[src/rtl/multicycle_ctrl.sv]
// Multi-cycle sequencer for the MIPS datapath: walks each instruction through
// IF/ID/EX/MEM/WB and raises the architectural write strobes only in the proper cycle.
module multicycle_ctrl #(
  parameter int CNT_W    = 32,
  parameter int MAX_WAIT = 15
) (
  input  logic             clk,
  input  logic             rst,
  input  logic [5:0]       op,
  input  logic [5:0]       funct,
  input  logic             mem_ready,
  output logic [2:0]       state,
  output logic             ir_wr,
  output logic             pc_wr,
  output logic             reg_wr,
  output logic             mem_rd,
  output logic             mem_wr,
  output logic [CNT_W-1:0] retired,
  output logic             illegal,
  output logic             timeout
);

  typedef enum logic [2:0] {
    ST_IF   = 3'd0,
    ST_ID   = 3'd1,
    ST_EX   = 3'd2,
    ST_MEM  = 3'd3,
    ST_WB   = 3'd4,
    ST_HALT = 3'd5
  } state_t;

  typedef enum logic [2:0] {
    CL_NOP   = 3'd0,
    CL_ALU   = 3'd1,
    CL_LOAD  = 3'd2,
    CL_STORE = 3'd3,
    CL_BR    = 3'd4,
    CL_JAL   = 3'd5,
    CL_SYS   = 3'd6,
    CL_ILL   = 3'd7
  } cls_t;

  localparam logic [7:0] WAIT_LIM    = 8'(MAX_WAIT);
  localparam logic [7:0] WAIT_LIM_M1 = 8'(MAX_WAIT - 1);
  localparam logic [CNT_W-1:0] CNT_ONE = {{(CNT_W-1){1'b0}}, 1'b1};

  state_t     cur_state;
  state_t     nxt_state;
  cls_t       cls_q;
  cls_t       dec_cls;
  logic [7:0] wait_cnt;

  logic ir_c;
  logic pc_c;
  logic rg_c;
  logic mr_c;
  logic mw_c;
  logic timeout_hit;

  always_comb begin
    dec_cls = CL_ILL;
    case (op)
      6'h00: begin
        if (funct == 6'h08)      dec_cls = CL_BR;
        else if (funct == 6'h0C) dec_cls = CL_SYS;
        else                     dec_cls = CL_ALU;
      end
      6'h08, 6'h09, 6'h0A, 6'h0C, 6'h0D, 6'h0E, 6'h0F: dec_cls = CL_ALU;
      6'h23:                      dec_cls = CL_LOAD;
      6'h2B:                      dec_cls = CL_STORE;
      6'h02, 6'h04, 6'h05:        dec_cls = CL_BR;
      6'h03:                      dec_cls = CL_JAL;
      default:                    dec_cls = CL_ILL;
    endcase
  end

  // An illegal opcode retires in ID itself, so ID looks at the live decode
  // rather than the class register, which only captures it on the ID edge.
  always_comb begin
    nxt_state   = cur_state;
    ir_c        = 1'b0;
    pc_c        = 1'b0;
    rg_c        = 1'b0;
    mr_c        = 1'b0;
    mw_c        = 1'b0;
    timeout_hit = 1'b0;
    case (cur_state)
      ST_IF: begin
        ir_c      = 1'b1;
        nxt_state = ST_ID;
      end
      ST_ID: begin
        case (dec_cls)
          CL_SYS:  nxt_state = ST_HALT;
          CL_ILL: begin
            pc_c      = 1'b1;
            nxt_state = ST_IF;
          end
          default: nxt_state = ST_EX;
        endcase
      end
      ST_EX: begin
        case (cls_q)
          CL_LOAD, CL_STORE: nxt_state = ST_MEM;
          CL_ALU, CL_JAL:    nxt_state = ST_WB;
          default: begin
            pc_c      = 1'b1;
            nxt_state = ST_IF;
          end
        endcase
      end
      ST_MEM: begin
        if (wait_cnt == WAIT_LIM) begin
          pc_c      = 1'b1;
          nxt_state = ST_IF;
        end else begin
          mr_c = (cls_q == CL_LOAD);
          mw_c = (cls_q != CL_LOAD);
          if (mem_ready) begin
            if (cls_q == CL_LOAD) begin
              nxt_state = ST_WB;
            end else begin
              pc_c      = 1'b1;
              nxt_state = ST_IF;
            end
          end else begin
            timeout_hit = (wait_cnt == WAIT_LIM_M1);
          end
        end
      end
      ST_WB: begin
        rg_c      = 1'b1;
        pc_c      = 1'b1;
        nxt_state = ST_IF;
      end
      ST_HALT: nxt_state = ST_HALT;
      default: nxt_state = ST_IF;
    endcase
  end

  // Strobes are forced low while reset is held so the datapath sees no write.
  assign state  = cur_state;
  assign ir_wr  = ir_c & ~rst;
  assign pc_wr  = pc_c & ~rst;
  assign reg_wr = rg_c & ~rst;
  assign mem_rd = mr_c & ~rst;
  assign mem_wr = mw_c & ~rst;

  always_ff @(posedge clk or posedge rst) begin
    if (rst) begin
      cur_state <= ST_IF;
      cls_q     <= CL_NOP;
    end else begin
      cur_state <= nxt_state;
      if (cur_state == ST_ID) cls_q <= dec_cls;
    end
  end

  // The wait counter only survives while the FSM stays in MEM, which can only
  // happen on a not-ready cycle below the limit.
  always_ff @(posedge clk or posedge rst) begin
    if (rst) begin
      wait_cnt <= 8'd0;
    end else if (cur_state == ST_MEM && nxt_state == ST_MEM) begin
      wait_cnt <= wait_cnt + 8'd1;
    end else begin
      wait_cnt <= 8'd0;
    end
  end

  always_ff @(posedge clk or posedge rst) begin
    if (rst) begin
      retired <= '0;
      illegal <= 1'b0;
      timeout <= 1'b0;
    end else begin
      if (pc_c) retired <= retired + CNT_ONE;
      if (cur_state == ST_ID && dec_cls == CL_ILL) illegal <= 1'b1;
      if (timeout_hit) timeout <= 1'b1;
    end
  end

endmodule

[config.mk]
export PLATFORM = asap7
export DESIGN_NAME = multicycle_ctrl
export DESIGN_NICKNAME = d
export VERILOG_FILES = /design/src/rtl/multicycle_ctrl.sv
export SDC_FILE = /design/constraint.sdc
export NUM_CORES = 1
export LEC_CHECK = 0
export ABC_AREA = 1
export BUFFER_PORTS_ARGS = -buffer_cell BUFx2_ASAP7_75t_R
export CAP_MARGIN = 10
export CORE_ASPECT_RATIO = 1.25
export CORE_MARGIN = 0.75
export CORE_UTILIZATION = 45
export CORNER = TC
export CTS_BUF_LIST = BUFx4_ASAP7_75t_R
export CTS_CLUSTER_DIAMETER = 25
export DETAILED_ROUTE_END_ITERATION = 10
export PLACE_DENSITY_LB_ADDON = 0.3
export RECOVER_POWER = 25
export SLEW_MARGIN = 20
export SYNTH_ARGS = -nofsm -noshare
export SYNTH_HDL_FRONTEND = slang
export SYNTH_SLANG_ARGS = --single-unit
[constraint.sdc]
# times in ps, capacitances in fF
create_clock -name clk -period 343 [get_ports clk]
set_clock_uncertainty 10 [all_clocks]
set_input_delay 17.15 -clock clk [delete_from_list [all_inputs] [get_ports clk]]
set_output_delay 17.15 -clock clk [all_outputs]
set_load 0.5 [all_outputs]
; Word-level counts from Yosys, hierarchy flattened
; Cells that the tools add are included.
[classes]
n_addsub = 2
eq_ne = 30
n_mux = 25
bitwise_logic = 6
reduce_logical = 9
[op_table]
columns = operator, count
row1 = $eq 6x4->1 const B, 9
row2 = $add 32x1->32 const B, 1
row3 = $pmux 3 s6, 1
row4 = $eq 8x4->1 const B, 2
row5 = $eq 3x2->1 const B, 5
row6 = $eq 3x3->1 const B, 5
row7 = $mux 3, 5
row8 = $pmux 3 s5, 1
row9 = $mux 1, 14
row10 = $eq 6x2->1 const B, 2
row11 = $eq 6x3->1 const B, 2
row12 = $eq 6x6->1 const B, 2
row13 = $pmux 3 s2, 2
row14 = $add 8x1->8 const B, 1
row15 = $mux 8, 1
row16 = $reduce_or 7->1, 1
row17 = $eq 3x1->1 const B, 2
row18 = $logic_not 6->1, 1
row19 = $and 1x1->1, 5
row20 = $pmux 1 s4, 1
row21 = $reduce_or 2->1, 2
row22 = $reduce_or 4->1, 1
row23 = $logic_not 3->1, 1
row24 = $ne 3x2->1 const B, 1
row25 = other kinds (3), 4
[word_totals]
register_bits = 48
in_bits = 15

; Depth between registers and ports, before layout
; Gate-level depths: netlist of the first run.
[depth]
depth_word = 10
depth_mapped = 10
depth_no_buf = 9

; Least setup slack after synthesis of the first run
; No wires, ideal clock.
[synth_timing]
kind = reg2reg
startpoint = register wait_cnt[0]
endpoint = register retired[16]
setup_time_ps = 23.9
arrival_time_ps = 275.9
setup_slack_ps = 33.2
path_stages_with_launch = 10
path_buffers = 1
period_less_slack_ps = 309.8
path_cell_list = DFFASRHQNx1 NOR2x2 AND3x4 NAND2x2 NAND2x1 AOI21x1 NAND2x2 INVx3 BUFx6f OAI21x1
[synth_between]
elab_chain_len = 3
[synth_lines]
columns = element, line_no
row1 = "start, declared", 51  ; logic [7:0] wait_cnt;
row2 = "start signal, assigned", 165  ; wait_cnt <= wait_cnt + 8'd1;
row3 = $eq 8x4->1, 113  ; if (wait_cnt == WAIT_LIM) begin
row4 = $mux 1, 113
row5 = $pmux 1 s4, 87  ; case (cur_state)
row6 = "end signal, assigned", 177  ; if (pc_c) retired <= retired + CNT_ONE;
row7 = "end, declared", 18  ; output logic [CNT_W-1:0] retired,
; No other way between the ends.
; A chain may end at the register's enable or synchronous reset.

; Worst setup path after layout of the first run
[layout_timing]
startpoint = register wait_cnt[0]
endpoint = output pc_wr
[layout_between]
elab_chain_len = 4
[layout_lines]
columns = element, line_no
row1 = $eq 8x4->1, 113
row2 = $mux 1, 113
row3 = $pmux 1 s4, 87
row4 = $and 1x1->1, 144  ; assign pc_wr = pc_c & ~rst;
row5 = "end, declared", 14  ; output logic pc_wr,
; No other way between the ends.

==> summary.txt, run 1 <==
Yosys
  • FF+latch count, synth: 48
  • Register area share after synthesis: 35.3%
  • Largest cells by area after synthesis: DFFASRHQNx1 (35%), XOR2x2 (10%), NOR2x1 (8.2%)
  • Mapped cell area: 51.5 sq um
  • Synthesized area per cell: 0.132 sq um
  • Gate Count Post-Synth: 390
  • Largest area contributor in the netlist: DFFASRHQNx1
  • Synth cell types: 30
  • YS warnings: 1
  • Area fraction of the dominant cell type after synthesis: 35.3%

Detailed routing
  • Routed wl M3: 559 um
  • Detailed Route WL: 991 um
  • Via count: 3609
  • Vias/cell: 6.02
  • Routed Antenna Nets: 0
  • DRT M2 WL: 351 um
  • Routed wire per std cell: 1.65 um
  • Starting DRT DRC Count: 66
  • DRC Markers: 0
  • Total iterations of the first detailed-routing run: 4
  • M4 wire length: 51 um

Status
  • Outcome: completed

GRT
  • Vias in the first global route: 3580
  • Largest net degree at the start of global routing: 36
  • GRT Total Usage: 8.53%
  • Global-route wire length before repair: 1630 um
  • Grt ovf: 0

Pwr
  • VDD IR-drop max: 3840 uV
  • Leakage: 46.8 nW
  • Cell Pwr Density: 9860 mW/mm^2

Critical path
  • Worst EP arrival: 301 ps
  • Startpoint Class: flip-flop
  • WS Path Type: flip-flop to output pin
  • Crit path capture type: output pin
  • Req. time, crit path: 316 ps
  • Crit Path Max Fanout: 8

Floorplanning
  • Row count: 44
  • Initial Utilization: 45.3%
  • DIE HEIGHT: 13.5 um
  • DIE AREA: 149 sq um
  • Die Span X: 11.1 um
  • Placeable Area: 114 sq um
  • Top-Level Pins: 57

STA
  • Worst slew pin tran: 159 ps
  • Final min period: 328 ps
  • Setup tns final: 0 ps
  • Final Slew Violations: 0
  • Rel. slew slack: 50.4%
  • Endpoints failing setup: 0
  • Peak Freq: 3050 MHz
  • Final number of hold-violating endpoints: 0
  • Unrepaired setup endpoints after global routing: no
  • Fin crit share: 95.7%

Final layout
  • Multi-input gate area in the final layout: 29.4 sq um
  • Layout area overhead: 19.9%
  • Fraction of layout cells with a size suffix above 1: 28.7%
  • Fin nets: 526
  • Fill cells: 662
  • Most common cell after layout, fill and taps aside: BUFx2
  • Register area: 18.2 sq um
  • # diodes: 0
  • Post-route core utilization: 54.4%
  • Most frequent cells in the layout: BUFx2 (67), INVx1 (65), NOR2x1 (48), DFFASRHQNx1 (48), TIEHIx1 (48)

Clock network
  • Max clock buf depth: 2
  • Clock latency on the worst-skew pair: 59 ps
  • Sinks on Clock Net: 48
  • Cts bufs inserted: 5
  • H-tree Lvls: 2
  • Clock root buffer: BUFx4
  • CTS tree: built
  • Clock slew at reported path FFs: 27 ps
  • # resized after CTS: 0

Place
  • Placer Congestion: 0.559
  • Final HPWL DP: 761 um
  • Port Buffers: 56

Worst hold path
  • Hold WC Path Type: input pin to flip-flop

Run
  • Number of max-cap violations: 0
[final timing paths]
path	startpoint	endpoint	slack, ps	cells past startpoint
max	wait_cnt[0]	pc_wr	15	8
min	funct[2]	state[1]	3	4
max reg2reg	wait_cnt[0]	retired[22]	20	10
min reg2reg	illegal	illegal	45	1
max in group asynchronous	rst	retired[30]	220	5
min in group asynchronous	rst	state[0]	35	5
[layout make-up]
| type | count | area share (%) |
|---|---|---|
| clock inverters | 3 | 0.283 |
| multi-input cells | 264 | 47.6 |
| repair buffers | 75 | 9.23 |
| tie cells | 48 | 3.40 |
| flip-flops and latches | 48 | 29.5 |
| inverters | 69 | 5.01 |
| clock buffers | 5 | 0.826 |
| well taps | 88 | 4.16 |
[worst max-delay path, cell delays in order, from the launching register on]
cell and delay (ps):
DFFASRHQNx1 82, NOR2x2 20, AND3x4 32, NAND2x2 16
NAND2x1 16, AOI21x1 16, NAND2x2 20, AND2x2 22
BUFx2 17
[repair_timing]
| action | 4_1_cts | 5_1_grt |
|---|---|---|
| setup endpoints to repair | 1 | 0 |
| setup buffers | 2 | 0 |
| hold buffers | 8 | 2 |
| endpoints found under the hold margin | 20 | 1 |
[cell usage after synthesis]
| cell type | instances |
|---|---|
| AND2x2 | 16 |
| AND3x1 | 23 |
| AND3x4 | 1 |
| AND4x1 | 9 |
| AND5x1 | 1 |
| AO21x1 | 20 |
| AOI21x1 | 2 |
| AOI221x1 | 1 |
| BUFx2 | 5 |
| BUFx3 | 1 |
| BUFx6f | 2 |
| DFFASRHQNx1 | 48 |
| INVx1 | 65 |
| INVx2 | 3 |
| INVx3 | 1 |
| NAND2x1 | 32 |
| NAND2x2 | 4 |
| NAND3x1 | 18 |
| NAND3x2 | 1 |
| NOR2x1 | 48 |
| NOR2x2 | 2 |
| NOR3x1 | 6 |
| OA22x2 | 1 |
| OAI21x1 | 34 |
| OR2x2 | 1 |
| OR3x1 | 8 |
| OR4x1 | 2 |
| TIEHIx1 | 1 |
| XNOR2x2 | 2 |
| XOR2x2 | 32 |
[metal layers]
layer / part of all wire [%] / global-route usage, %
M2: 35 / 16.9
M3: 56 / 20.1
M4: 5.1 / 1.52
M5: 2.9 / 2.41
M7: 0 / 0
M6: 0 / 0
[kinds of logic after synthesis]
kind of cell / after synthesis / share of synthesized area, %
flip-flops: 48 / 35.3
buffers and inverters: 77 / 7.45
AND/OR/NAND/NOR: 172 / 34.3
XOR/XNOR: 34 / 10.6
other: 1 / 0.0850
AO/OA/AOI/OAI: 58 / 12.2
[through the flow]
stage                     hold slack [ps]  power [mW]  instance area (sq um)  std cells  worst slack, ps
after floorplan                      30.7       0.457                   53.5        437             33.2
after global placement               27.7       0.516                   60.2        580             25.4
after detailed placement             28.7       0.521                   60.2        580             19.0
after CTS                            1.01       0.613                   61.6        598             12.9
after global routing                 1.29       0.636                   61.7        600             3.10
final                                3.23       0.609                   61.7        600             14.7
[sequential cells by signal (all words and copies together) (netlist names)]
register	cells
wait_cnt	8
timeout	1
retired	32
illegal	1
cls_q	3
state	3
[power by group]
group | switching [mW] | internal [mW] | leakage, nW
combinational | 0.194 | 0.134 | 38.8
sequential | 0.0403 | 0.157 | 7.24
clock | 0.0547 | 0.0289 | 0.750
total | 0.289 | 0.320 | 46.8
No activity file was read; power rests on OpenSTA's default activity.
==> run 2, diff against run 1 <==
- CELL_PAD_IN_SITES_DETAIL_PLACEMENT: not set -> 0
- CELL_PAD_IN_SITES_GLOBAL_PLACEMENT: not set -> 1
==> run 2 against run 1 <==
Net effect: utilization is 0.090 points lower; register-to-register slack better by 3 ps; first-iteration DRC count is 29% lower; largest cell class unchanged; highest routed layer unchanged.
==> summary.txt, run 2 (synthesized netlist as in run 1, its figures left out) <==
Clock network
  • Clock latency on the worst-skew pair: 59 ps (about the same)
  • H-tree Lvls: 2 (unchanged)
  • CTS tree: built (unchanged)
  • Cts bufs inserted: 5 (unchanged)
  • Sinks on Clock Net: 48 (unchanged)
  • Clock root buffer: BUFx4 (unchanged)
  • Clock slew at reported path FFs: 27 ps (about the same)
  • Max clock buf depth: 2 (unchanged)

STA
  • Unrepaired setup endpoints after global routing: no (unchanged)
  • Worst Hold Slack: 2.47 ps (was 3.23 ps)
  • Rel. slew slack: 36.2% (was 50.4%)
  • Endpoints failing setup: 0 (unchanged)
  • Final Slew Violations: 0 (unchanged)
  • Peak Freq: 3080 MHz (was 3050 MHz)
  • Final min period: 324 ps (was 328 ps)
  • Setup tns final: 0 ps (unchanged)
  • Fin crit share: 94.6% (was 95.7%)
  • PnR worst setup slack: 18.6 ps (was 14.7 ps)
  • Worst slew pin tran: 204 ps (was 159 ps)
  • Final number of hold-violating endpoints: 0 (unchanged)

Final layout
  • Fraction of layout cells with a size suffix above 1: 28.4% (was 28.7%)
  • Fin nets: 525 (was 526)
  • Biggest regs: retired: 32 flops, wait_cnt: 8 flops (unchanged)
  • Layout area overhead: 19.7% (was 19.9%)
  • Max reg flops: 32 (unchanged)
  • Fill cells: 646 (was 662)
  • Biggest register: retired (unchanged)
  • # diodes: 0 (unchanged)
  • Post-Layout Cell Count: 598 (was 600)
  • Most common cell after layout, fill and taps aside: INVx1 (was BUFx2)
  • Most frequent cells in the layout: INVx1 (65), BUFx2 (64), NOR2x1 (48), DFFASRHQNx1 (48), TIEHIx1 (48) (was BUFx2 (67), INVx1 (65), NOR2x1 (48), DFFASRHQNx1 (48), TIEHIx1 (48))

Floorplanning
  • Initial Utilization: 45.3% (unchanged)
  • Row count: 44 (unchanged)
  • Placeable Area: 114 sq um (unchanged)
  • Top-Level Pins: 57 (unchanged)
  • DIE HEIGHT: 13.5 um (unchanged)
  • Die Span X: 11.1 um (unchanged)
  • DIE AREA: 149 sq um (unchanged)

Pwr
  • VDD IR-drop max: 4350 uV (was 3840 uV)
  • Clock power frac: 13.4% (was 13.7%)
  • Cell Pwr Density: 9730 mW/mm^2 (was 9860 mW/mm^2)
  • Sw frac: 47.5% (about the same)
  • Leakage: 47.1 nW (was 46.8 nW)
  • Switch Pwr: 285 uW (was 289 uW)
  • Sequential share of power: 32.8% (was 32.4%)
  • Int Pwr: 315 uW (was 320 uW)
  • Tot Pwr: 600 uW (was 609 uW)
  • Logic pwr share: 53.8% (was 53.9%)

Place
  • Final HPWL DP: 766 um (was 761 um)
  • Port Buffers: 56 (unchanged)
  • Placer Congestion: 0.565 (was 0.559)
  • DP Cell Count: 580 (unchanged)
  • Pre-CTS setup slack: 24.9 ps (was 19.0 ps)

GRT
  • Global-route wire length before repair: 1630 um (about the same)
  • Grt ovf: 0 (unchanged)
  • Vias in the first global route: 3460 (was 3580)
  • GRT Total Usage: 8.46% (was 8.53%)
  • Largest net degree at the start of global routing: 30 (was 36)

Status
  • Outcome: completed (unchanged)

Detailed routing
  • Routed wire per std cell: 1.65 um (about the same)
  • Detailed Route WL: 985 um (was 991 um)
  • Starting DRT DRC Count: 47 (was 66)
  • Routed Antenna Nets: 0 (unchanged)
  • Via count: 3587 (was 3609)
  • Vias/cell: 6.00 (was 6.02)
  • DRC Markers: 0 (unchanged)
  • Total iterations of the first detailed-routing run: 4 (unchanged)

Critical path
  • Critical Path Most Common Cell: NAND2x2 (unchanged)
  • R2R Setup Slk: 23 ps (was 20 ps)
  • Startpoint Class: flip-flop (unchanged)
  • Crit Path Max Fanout: 8 (unchanged)
  • WS Path Type: flip-flop to output pin (unchanged)
  • Crit. Startpoint: wait_cnt[1] (was wait_cnt[0])
  • Worst EP arrival: 297 ps (was 301 ps)
  • CP peak stage delay: 74 ps (was 82 ps)
  • Reg-to-Reg Start: state[0] (was wait_cnt[0])
  • Cell Chain, Critical Path: NOR2x2, AND3x4, NAND2x2, NAND2x1, AOI21x1, NAND2x2, AND2x2, BUFx2 (unchanged)
  • Critical-path top delay cell: DFFASRHQNx1 (unchanged)
  • Req. time, crit path: 316 ps (about the same)
  • Crit path capture type: output pin (unchanged)

Run
  • Number of max-cap violations: 0 (unchanged)

Worst hold path
  • Hold Crit Start: op[2] (was funct[2])
  • Hold WC Path Type: input pin to flip-flop (unchanged)
-- run 2: area by class of cell --
| cell class | instances | area [sq um] | area share (%) |
|---|---|---|---|
| Clock buffer | 5 | 0.510 | 0.828 |
| Clock inverter | 2 | 0.117 | 0.189 |
| Inverter | 69 | 3.09 | 5.01 |
| Multi-Input combinational cell | 264 | 29.4 | 47.7 |
| Sequential cell | 48 | 18.2 | 29.5 |
| Tap cell | 88 | 2.57 | 4.16 |
| Tie cell | 48 | 2.10 | 3.41 |
| Timing Repair Buffer | 74 | 5.66 | 9.18 |
-- run 2: routing by layer --
metal / track usage (%) / routed length, um / part of all wire [%] / vias up
M7: 0 / 0 / 0 / -
M6: 0 / 0 / 0 / 0
M5: 1.93 / 24 / 2.4 / 0
M4: 2.55 / 81 / 8.2 / 29
M3: 18.6 / 530 / 54 / 166
M2: 17.8 / 349 / 35 / 1968
M1: - / - / - / 1424
-- run 2: path summary, 6_finish.rpt --
kind                                   end  depth (start not counted)
worst max-delay path                 pc_wr                          8
max in group asynchronous       retired[8]                          5
worst max register to register  retired[0]                          8
min in group asynchronous         state[0]                          4
worst min-delay path              cls_q[2]                          4
worst min register to register     illegal                          1
-- run 2: repair_timing --
action	CTS	global route
setup endpoints to repair	1	0
setup buffers	4	0
gates resized for setup	0	0
hold endpoints to repair	26	0
hold buffers	7	0
-- run 2: metrics by stage --
step	utilization, %	area, sq um
after global placement	53.0	60.2
after floorplan	-	53.5
final	54.3	61.6
after detailed placement	53.0	60.2
after global routing	54.3	61.6
after CTS	54.3	61.7
-- run 2: critical path, delay by kind of cell (launching register included) --
kind / cells / cell delay, ps
DFF: 1 / 74
buffers and inverters: 1 / 18
and+or+nand+nor: 6 / 125
AOI/OAI and AO/OA: 1 / 19
-- run 2: power by group through the flow --
stage          Sequential, mW  Clock (mW)  Combinational [mW]
3_3_place_gp            0.201           0               0.317
5_1_grt                 0.199      0.0867               0.340
6_report                0.197      0.0801               0.323
4_1_cts                 0.197      0.0826               0.326
2_1_floorplan           0.196           0               0.261
3_5_place_dp            0.201           0               0.318
==> run 3, diff against run 2 <==
- CORE_UTILIZATION: 45 -> 47
- GPL_ROUTABILITY_DRIVEN: not set -> 0
==> run 3 against run 2 <==
Net effect: routed wire length down 0.81%; fmax up 0.82%; via count up 0.11%; global-route usage up 0.27 points; highest routed layer unchanged; first-iteration DRC count up 74%; final cell count up 0.67%; largest cell class unchanged; critical endpoint unchanged.
==> summary.txt, run 3 (synthesized netlist as in run 1, its figures left out) <==
Critical path
  • Crit path capture type: output pin (unchanged)
  • Critical Path Most Common Cell: NAND2x2 (unchanged)
  • Critical-path top delay cell: DFFASRHQNx1 (unchanged)
  • CP top delay family: simple AND/OR/NAND/NOR gates (unchanged)
  • Crit. Startpoint: wait_cnt[1] (unchanged)
  • Crit Path Max Fanout: 7 (was 8)
  • Req. time, crit path: 316 ps (about the same)
  • Reg-to-Reg Start: retired[0] (was state[0])
  • Worst Path Buf+Inv: 1 (unchanged)
  • Cell Chain, Critical Path: NOR2x2, AND3x4, NAND2x2, NAND2x1, AOI21x1, NAND2x2, AND2x2, BUFx2 (unchanged)
  • Worst EP arrival: 295 ps (was 297 ps)
  • CP peak stage delay: 74 ps (about the same)
  • Startpoint Class: flip-flop (unchanged)
  • WS Path Type: flip-flop to output pin (unchanged)

Clock network
  • Cts bufs inserted: 5 (unchanged)
  • Clock root buffer: BUFx4 (unchanged)
  • Clock slew at reported path FFs: 26 ps (was 27 ps)
  • H-tree Lvls: 2 (unchanged)
  • Clock latency on the worst-skew pair: 59 ps (about the same)
  • Max clock buf depth: 2 (unchanged)
  • Sinks on Clock Net: 48 (unchanged)
  • CTS tree: built (unchanged)

Detailed routing
  • Routed wire per std cell: 1.62 um (was 1.65 um)
  • Routed Antenna Nets: 0 (unchanged)
  • Starting DRT DRC Count: 82 (was 47)
  • Detailed Route WL: 977 um (was 985 um)
  • Via count: 3591 (was 3587)
  • DRC Markers: 0 (unchanged)
  • Total iterations of the first detailed-routing run: 4 (unchanged)
  • Vias/cell: 5.97 (was 6.00)

STA
  • Final min period: 322 ps (was 324 ps)
  • Final Slew Violations: 0 (unchanged)
  • Rel. slew slack: 32.1% (was 36.2%)
  • Fin crit share: 93.8% (was 94.6%)
  • Worst slew pin tran: 217 ps (was 204 ps)
  • Unrepaired setup endpoints after global routing: no (unchanged)
  • Setup tns final: 0 ps (unchanged)
  • Endpoints failing setup: 0 (unchanged)
  • Final number of hold-violating endpoints: 0 (unchanged)
  • Peak Freq: 3110 MHz (was 3080 MHz)
  • Worst Hold Slack: 3.26 ps (was 2.47 ps)

Pwr
  • Tot Pwr: 608 uW (was 600 uW)
  • VDD IR-drop max: 5390 uV (was 4350 uV)
  • Cell Pwr Density: 9780 mW/mm^2 (was 9730 mW/mm^2)
  • Leakage: 48.1 nW (was 47.1 nW)

Worst hold path
  • Hold Crit Start: op[1] (was op[2])
  • Hold WC Path Type: input pin to flip-flop (unchanged)

Final layout
  • Biggest register: retired (unchanged)
  • Biggest regs: retired: 32 flops, wait_cnt: 8 flops (unchanged)
  • Layout area overhead: 20.8% (was 19.7%)
  • Final instance area: 62.2 sq um (was 61.6 sq um)
  • Max reg flops: 32 (unchanged)
  • Most frequent cells in the layout: INVx1 (65), BUFx2 (65), DFFASRHQNx1 (48), TIEHIx1 (48), NOR2x1 (47) (was INVx1 (65), BUFx2 (64), NOR2x1 (48), DFFASRHQNx1 (48), TIEHIx1 (48))
  • Fin nets: 530 (was 525)
  • # diodes: 0 (unchanged)
  • Fraction of layout cells with a size suffix above 1: 29.5% (was 28.4%)

GRT
  • Grt ovf: 0 (unchanged)
  • Vias in the first global route: 3562 (was 3460)
  • Largest net degree at the start of global routing: 29 (was 30)
  • Global-route wire length before repair: 1650 um (was 1630 um)
  • GRT Total Usage: 8.73% (was 8.46%)

Place
  • Placed Area: 60.0 sq um (was 60.2 sq um)
  • Final HPWL DP: 751 um (was 766 um)
  • Port Buffers: 56 (unchanged)

Floorplanning
  • Top-Level Pins: 57 (unchanged)
  • Die Span X: 10.9 um (was 11.1 um)
  • Placeable Area: 108 sq um (was 114 sq um)
  • DIE AREA: 143 sq um (was 149 sq um)
  • Row count: 43 (was 44)
  • Initial Utilization: 47.5% (was 45.3%)
  • DIE HEIGHT: 13.2 um (was 13.5 um)

Run
  • Number of max-cap violations: 0 (unchanged)

Status
  • Outcome: completed (unchanged)
run 3: repair_timing:
item                       in CTS  in global routing
hold buffers                    8                  0
setup buffers                   5                  4
setup endpoints to repair       1                  1
pin swaps                       1                  3
hold endpoints to repair       27                  0
gates resized for setup         3                  0
cloned                          1                  0
run 3: metrics by stage:
| step | util [%] | setup WS [ps] | std cells |
|---|---|---|---|
| after global placement | 55.4 | 32.2 | 577 |
| after CTS | 57.3 | 1.81 | 599 |
| after global routing | 57.3 | 5.33 | 602 |
| after detailed placement | 55.4 | 30.9 | 577 |
| after floorplan | - | 33.2 | 437 |
| final | 57.3 | 21.2 | 602 |
run 3: path summary, 6_finish.rpt:
check / to / slack [ps] / cells after the start
setup / recovery: pc_wr / 21 / 8
hold / removal: cls_q[2] / 3 / 4
setup reg to reg: retired[31] / 30 / 9
hold reg to reg: illegal / 45 / 1
max in group asynchronous: retired[13] / 152 / 5
min in group asynchronous: state[0] / 35 / 4
run 3: where the power goes:
| group | internal (mW) | switching, mW | total (mW) |
|---|---|---|---|
| clock | 0.0376 | 0.0521 | 0.0896 |
| combinational | 0.129 | 0.194 | 0.322 |
| sequential | 0.157 | 0.0391 | 0.196 |
| total | 0.323 | 0.285 | 0.608 |
run 3: worst register-to-register path: cells and delay by family (launching register included):
family	cells	stage delay, ps
buf+inv	1	15
xor+xnor	1	29
simple gates	6	156
compound gates	1	12
flops	1	71
run 3: routing by layer:
metal / vias up / track usage (%) / wire length [um]
M1: 1435 / - / -
M2: 1990 / 18.6 / 359
M3: 135 / 19.3 / 534
M4: 31 / 1.90 / 59
M5: 0 / 2.34 / 24
M6: 0 / 0 / 0
M7: - / 0 / 0
run 3: cell type report:
cell class | count | area [sq um]
Sequential cell | 48 | 18.2
Fill cell | 636 | 46.3
Clock buffer | 7 | 0.714
Tie cell | 48 | 2.10
Tap cell | 86 | 2.51
Timing Repair Buffer | 79 | 6.04
Clock inverter | 1 | 0.0583
Multi-Input combinational cell | 264 | 29.5
Inverter | 69 | 3.09
